===== src/rtl/multi_toggle_gen.sv =====
// Multi-channel square-wave stimulus source: CH independent toggling outputs,
// each with its own captured half-period, running for a captured cycle count.

module multi_toggle_ch #(
    parameter int PW = 8
) (
    input  logic          clk,
    input  logic          rst,
    input  logic          clr_i,
    input  logic          en_i,
    input  logic [PW-1:0] per_i,
    output logic          out_o
);
    logic [PW-1:0] cnt_q, cnt_d;
    logic          out_q, out_d;

    always_comb begin
        cnt_d = cnt_q;
        out_d = out_q;
        if (clr_i) begin
            cnt_d = '0;
            out_d = 1'b0;
        end else if (en_i && per_i != '0) begin
            // cnt_q < per_i always holds, so the counter never wraps
            if (cnt_q == per_i - PW'(1)) begin
                cnt_d = '0;
                out_d = ~out_q;
            end else begin
                cnt_d = cnt_q + PW'(1);
            end
        end
    end

    always_ff @(posedge clk) begin
        if (rst) begin
            cnt_q <= '0;
            out_q <= 1'b0;
        end else begin
            cnt_q <= cnt_d;
            out_q <= out_d;
        end
    end

    assign out_o = out_q;
endmodule

module multi_toggle_gen #(
    parameter int CH = 4,
    parameter int PW = 8,
    parameter int LW = 16
) (
    input  logic             clk,
    input  logic             rst,
    input  logic             start,
    input  logic             stop,
    input  logic [CH*PW-1:0] period,
    input  logic [LW-1:0]    run_len,
    output logic [CH-1:0]    out,
    output logic             busy,
    output logic             done,
    output logic [LW-1:0]    elapsed
);
    typedef enum logic [1:0] {
        S_IDLE = 2'd0,
        S_RUN  = 2'd1,
        S_DONE = 2'd2
    } state_t;

    state_t                 state_q, state_d;
    logic [CH-1:0][PW-1:0]  per_q, per_d;
    logic [LW-1:0]          len_q, len_d;
    logic [LW-1:0]          elapsed_q, elapsed_d;
    logic                   ch_clr, ch_en;

    always_comb begin
        state_d   = state_q;
        per_d     = per_q;
        len_d     = len_q;
        elapsed_d = elapsed_q;
        ch_clr    = 1'b0;
        ch_en     = 1'b0;
        case (state_q)
            S_RUN: begin
                // stop beats completion; elapsed keeps the aborted count
                if (stop) begin
                    state_d = S_IDLE;
                    ch_clr  = 1'b1;
                end else begin
                    ch_en     = 1'b1;
                    elapsed_d = elapsed_q + LW'(1);
                    if (elapsed_q == len_q - LW'(1))
                        state_d = S_DONE;
                end
            end
            default: begin
                if (stop) begin
                    state_d = S_IDLE;
                    ch_clr  = 1'b1;
                end else if (start) begin
                    per_d     = period;
                    len_d     = run_len;
                    elapsed_d = '0;
                    ch_clr    = 1'b1;
                    state_d   = (run_len == '0) ? S_DONE : S_RUN;
                end
            end
        endcase
    end

    always_ff @(posedge clk) begin
        if (rst) begin
            state_q   <= S_IDLE;
            per_q     <= '0;
            len_q     <= '0;
            elapsed_q <= '0;
        end else begin
            state_q   <= state_d;
            per_q     <= per_d;
            len_q     <= len_d;
            elapsed_q <= elapsed_d;
        end
    end

    for (genvar i = 0; i < CH; i++) begin : g_ch
        multi_toggle_ch #(.PW(PW)) u_ch (
            .clk   (clk),
            .rst   (rst),
            .clr_i (ch_clr),
            .en_i  (ch_en),
            .per_i (per_q[i]),
            .out_o (out[i])
        );
    end

    assign busy    = (state_q == S_RUN);
    assign done    = (state_q == S_DONE);
    assign elapsed = elapsed_q;
endmodule


===== config.mk =====
export PLATFORM = asap7
export DESIGN_NAME = multi_toggle_gen
export DESIGN_NICKNAME = d
export VERILOG_FILES = /design/src/rtl/multi_toggle_gen.sv
export SDC_FILE = /design/constraint.sdc
export NUM_CORES = 1
export LEC_CHECK = 0
export ABC_AREA = 1
export BUFFER_PORTS_ARGS = -buffer_cell BUFx2_ASAP7_75t_R
export CAP_MARGIN = 20
export CORE_UTILIZATION = 40
export CORNER = BC
export CTS_CLUSTER_DIAMETER = 5
export DETAILED_ROUTE_END_ITERATION = 16
export RECOVER_POWER = 50
export SLEW_MARGIN = 10
export SYNTH_ARGS = -nofsm -noshare
export SYNTH_HDL_FRONTEND = slang
export SYNTH_SLANG_ARGS = --single-unit

===== constraint.sdc =====
# times in ps, capacitances in fF
create_clock -name clk -period 260 [get_ports clk]
set_input_delay 13 -clock clk [delete_from_list [all_inputs] [get_ports clk]]
set_output_delay 13 -clock clk [all_outputs]
set_load 0.5 [all_outputs]

==> metrics.log <==
INFO  metric timing.critical_path.from_type = flip-flop
INFO  metric highest-signal-layer = M5
INFO  metric grt_setup_unrepaired = false
INFO  metric cp.required = 304 ps
INFO  metric post-route-worst-setup-slack = 13.3 ps
INFO  metric pre_cts_slack = 16.6 ps
INFO  metric syn_nets = 781
INFO  metric timing.critical_path.to_type = flip-flop
INFO  metric post-route-util = 48.3%
INFO  metric floorplan.initialDensity = roughly two fifths
INFO  metric cts-resized-gates = 0
INFO  metric grt_usage = under 10%
INFO  metric grt_overflow = 0
INFO  metric clock_latency = 52 ps
INFO  metric peakVddDrop = 0.00389 V
INFO  metric most_common_library_cell_in_the_layout_ignoring_fill_and_taps = BUFx2_ASAP7_75t_R
INFO  metric final_period_minus_worst_setup_slack = 247 ps
INFO  metric post_layout_nonfiller_instances = 1029
INFO  metric residual_antenna_violating_net_count_after_detailed_routing = 0
INFO  metric first_pass_iters = 4
INFO  metric die_x = about 18 um
INFO  metric first_global_vias = 6470
INFO  metric portBuffers = 73
INFO  metric timing.final.crit_share = 94.9%
INFO  metric floorplan.core_area = between 200 and 250 um2
INFO  metric leakage_power = about 74 nW
INFO  metric setup-violations-final = 0
INFO  metric report.final.hold_viol_count = 0
INFO  metric vias = 6427
INFO  metric ant_cells = 0
INFO  metric p_per_area = around 14000 nW/um2
INFO  metric mean_instance_size_in_the_synthesized_netlist = 0.132 um2
INFO  metric critical_path.max_stage_delay = 44 ps
INFO  metric place_congestion = 0.544
INFO  metric classification_of_the_worst_slack_hold_path = input pin to flip-flop
INFO  metric postSynthCellCount = 729
INFO  metric detail_route.wirelength = approximately 1700 um
INFO  metric seq_area_frac_synth = 30.9%
INFO  metric tritoncts = done
INFO  metric num-nets-final = 962
INFO  metric layout-drive-gt1-share = 45.6%
INFO  metric largest_net_degree_at_the_start_of_global_routing = 64
INFO  metric m3_wirelength = 871 um
INFO  metric worst_path_max_delay_cell = DFFHQNx1_ASAP7_75t_R
INFO  metric drv.max_cap_violation_count = 0
INFO  metric clock_tree.buffer_depth = 2
INFO  metric area_growth = 19.3%
INFO  metric placementRows = 57
INFO  metric grt_first_pass_wirelength = approximately 2900 um
INFO  metric final_cell_mix = 182 x BUFx2_ASAP7_75t_R, 105 x NAND2x1_ASAP7_75t_R, 102 x DFFHQNx1_ASAP7_75t_R
INFO  metric synth_warnings = 1
INFO  metric post_drt_via_cell_ratio = 6.25
INFO  metric drc_errors = 0
INFO  metric cts-buffers-inserted = 9
INFO  metric design.portCount = 74
INFO  metric slew_headroom = 64.7%
INFO  metric final.setup.tns = 0 ps
INFO  metric synthArstFlopShare = 0%
INFO  metric count_of_final_max_slew_check_failures = 0
INFO  metric critPathMostFrequentCell = NAND2x2_ASAP7_75t_R
INFO  metric routed_wire_length_per_instance = roughly 1.7 um
INFO  metric synth.cell_area = 96.2 um2
INFO  metric m2Wirelength = 715 um
INFO  metric chip_height = about 18 um
INFO  metric data_arrival_time_at_the_worst_slack_endpoint = 291 ps
INFO  metric length_of_routed_m4_wiring = 84 um
INFO  metric clock_sink_count = 102
INFO  metric outcome = finished, final reports clean
INFO  metric total_die_area = 306 um2
INFO  metric dp_hpwl = 1290 um
INFO  metric max_freq = between 4000 and 5000 MHz
INFO  metric path_cells = INVx1, AND2x4, NAND2x2, NOR2x2, NAND2x2, NOR2x2, NAND2x2, OR4x1, NOR2x1, NOR2x1, NAND2x1, AOI21x1, BUFx2
INFO  metric clk_pin_slew_worst_paths = 25 ps
INFO  metric root_driver = BUFx4_ASAP7_75t_R
INFO  metric initialDrtViolationCount = 85
INFO  metric clock-skew-final = 4.78 ps
INFO  metric dp_cells = between 900 and 1000
INFO  metric ys_ff_latch = 102
INFO  metric cts.htree.levels = 3
INFO  metric timing.hold.ws = 2.71 ps
INFO  metric worst_pin_slew = 113 ps
INFO  metric synth_ff_type = DFFHQNx1_ASAP7_75t_R
INFO  metric rrSetupSlack = 13 ps
INFO  metric setup_crit_path_kind = flip-flop to flip-flop
INFO  metric path_max_fanout = 5
INFO  metric yosys.cell_types.count = 36
through the flow:
stage	total power, mW	area, um2
2_1_floorplan	1.06	96.2
3_3_place_gp	1.11	105
3_5_place_dp	1.12	105
4_1_cts	1.58	115
5_1_grt	1.62	115
6_report	1.57	115
critical path: cells and delay by family (launching register included):
family          cells  cell delay [ps]
buf+inv             2               33
flops               1               44
simple gates       10              150
compound gates      1                9
sequential cells by signal, summed over array words and instances, names as in the netlist:
signal	count
elapsed	16
g_ch.u_ch.cnt_q	32
g_ch.u_ch.out_o	4
len_q	16
per_q	32
state_q	2
where the power goes:
group | switching [mW] | internal, mW | total (mW) | leakage (nW)
logic | 0.231 | 0.247 | 0.479 | 55.7
registers | 0.0283 | 0.618 | 0.646 | 16.7
clock network | 0.220 | 0.226 | 0.446 | 2.11
total | 0.480 | 1.09 | 1.57 | 74.5
final timing paths:
check                                           start               endpoint  depth (start not counted)
worst max-delay path                       elapsed[2]            elapsed[14]                         13
worst min-delay path                        period[9]               per_q[9]                          4
worst max register to register             elapsed[2]            elapsed[14]                         13
worst min register to register  g_ch[2].u_ch.cnt_q[5]  g_ch[2].u_ch.cnt_q[5]                          1
cells by family (layout without fill, tap and decap cells):
family,Yosys count,in the layout,synth area share (%)
DFF,102,102,30.9
and+or+nand+nor,283,283,31.0
buffers and inverters,115,301,6.53
AOI/OAI and AO/OA,145,145,17.3
xor gates and xnor gates,84,84,14.2
area by class of cell:
cell class	instances	area [um2]
multi-input cells	512	60.2
repair buffers	200	14.9
inverters	85	3.85
flip-flops and latches	102	29.7
clock inverters	3	0.714
clock buffers	13	2.10
well taps	114	3.32
fillers	1189	123
cells in the mapped netlist (5+ instances only):
cell | count | area share (%)
AND2x2_ASAP7_75t_R | 19 | 1.7
AND3x1_ASAP7_75t_R | 14 | 1.3
AND3x4_ASAP7_75t_R | 6 | 1.3
AO21x1_ASAP7_75t_R | 14 | 1.3
AO32x1_ASAP7_75t_R | 6 | 0.73
AOI211x1_ASAP7_75t_R | 5 | 0.91
AOI21x1_ASAP7_75t_R | 37 | 4.5
BUFx2_ASAP7_75t_R | 26 | 2.0
DFFHQNx1_ASAP7_75t_R | 102 | 31
INVx1_ASAP7_75t_R | 79 | 3.6
NAND2x1_ASAP7_75t_R | 105 | 9.5
NAND2x2_ASAP7_75t_R | 17 | 2.6
NAND3x1_ASAP7_75t_R | 17 | 2.8
NOR2x1_ASAP7_75t_R | 59 | 5.4
NOR2x2_ASAP7_75t_R | 14 | 2.1
NOR3x1_ASAP7_75t_R | 8 | 1.3
OA211x2_ASAP7_75t_R | 54 | 6.5
OA21x2_ASAP7_75t_R | 9 | 0.95
OAI21x1_ASAP7_75t_R | 20 | 2.4
OR4x1_ASAP7_75t_R | 5 | 0.53
XNOR2x2_ASAP7_75t_R | 5 | 0.83
XOR2x1_ASAP7_75t_R | 13 | 2.4
XOR2x2_ASAP7_75t_R | 66 | 11
metal layers:
| layer | vias to the layer above | global-route usage (%) |
|---|---|---|
| M1 | 2717 | - |
| M2 | 3485 | 15.5 |
| M3 | 171 | 14.9 |
| M4 | 54 | 1.94 |
| M5 | 0 | 1.73 |
| M6 | 0 | 0 |
| M7 | - | 0 |
what timing repair did:
item,CTS,global route
setup buffers,0,0
hold endpoints to repair,54,2
hold buffers,102,2
endpoints found under the setup margin,0,0
No activity file was read; power rests on OpenSTA's default activity.
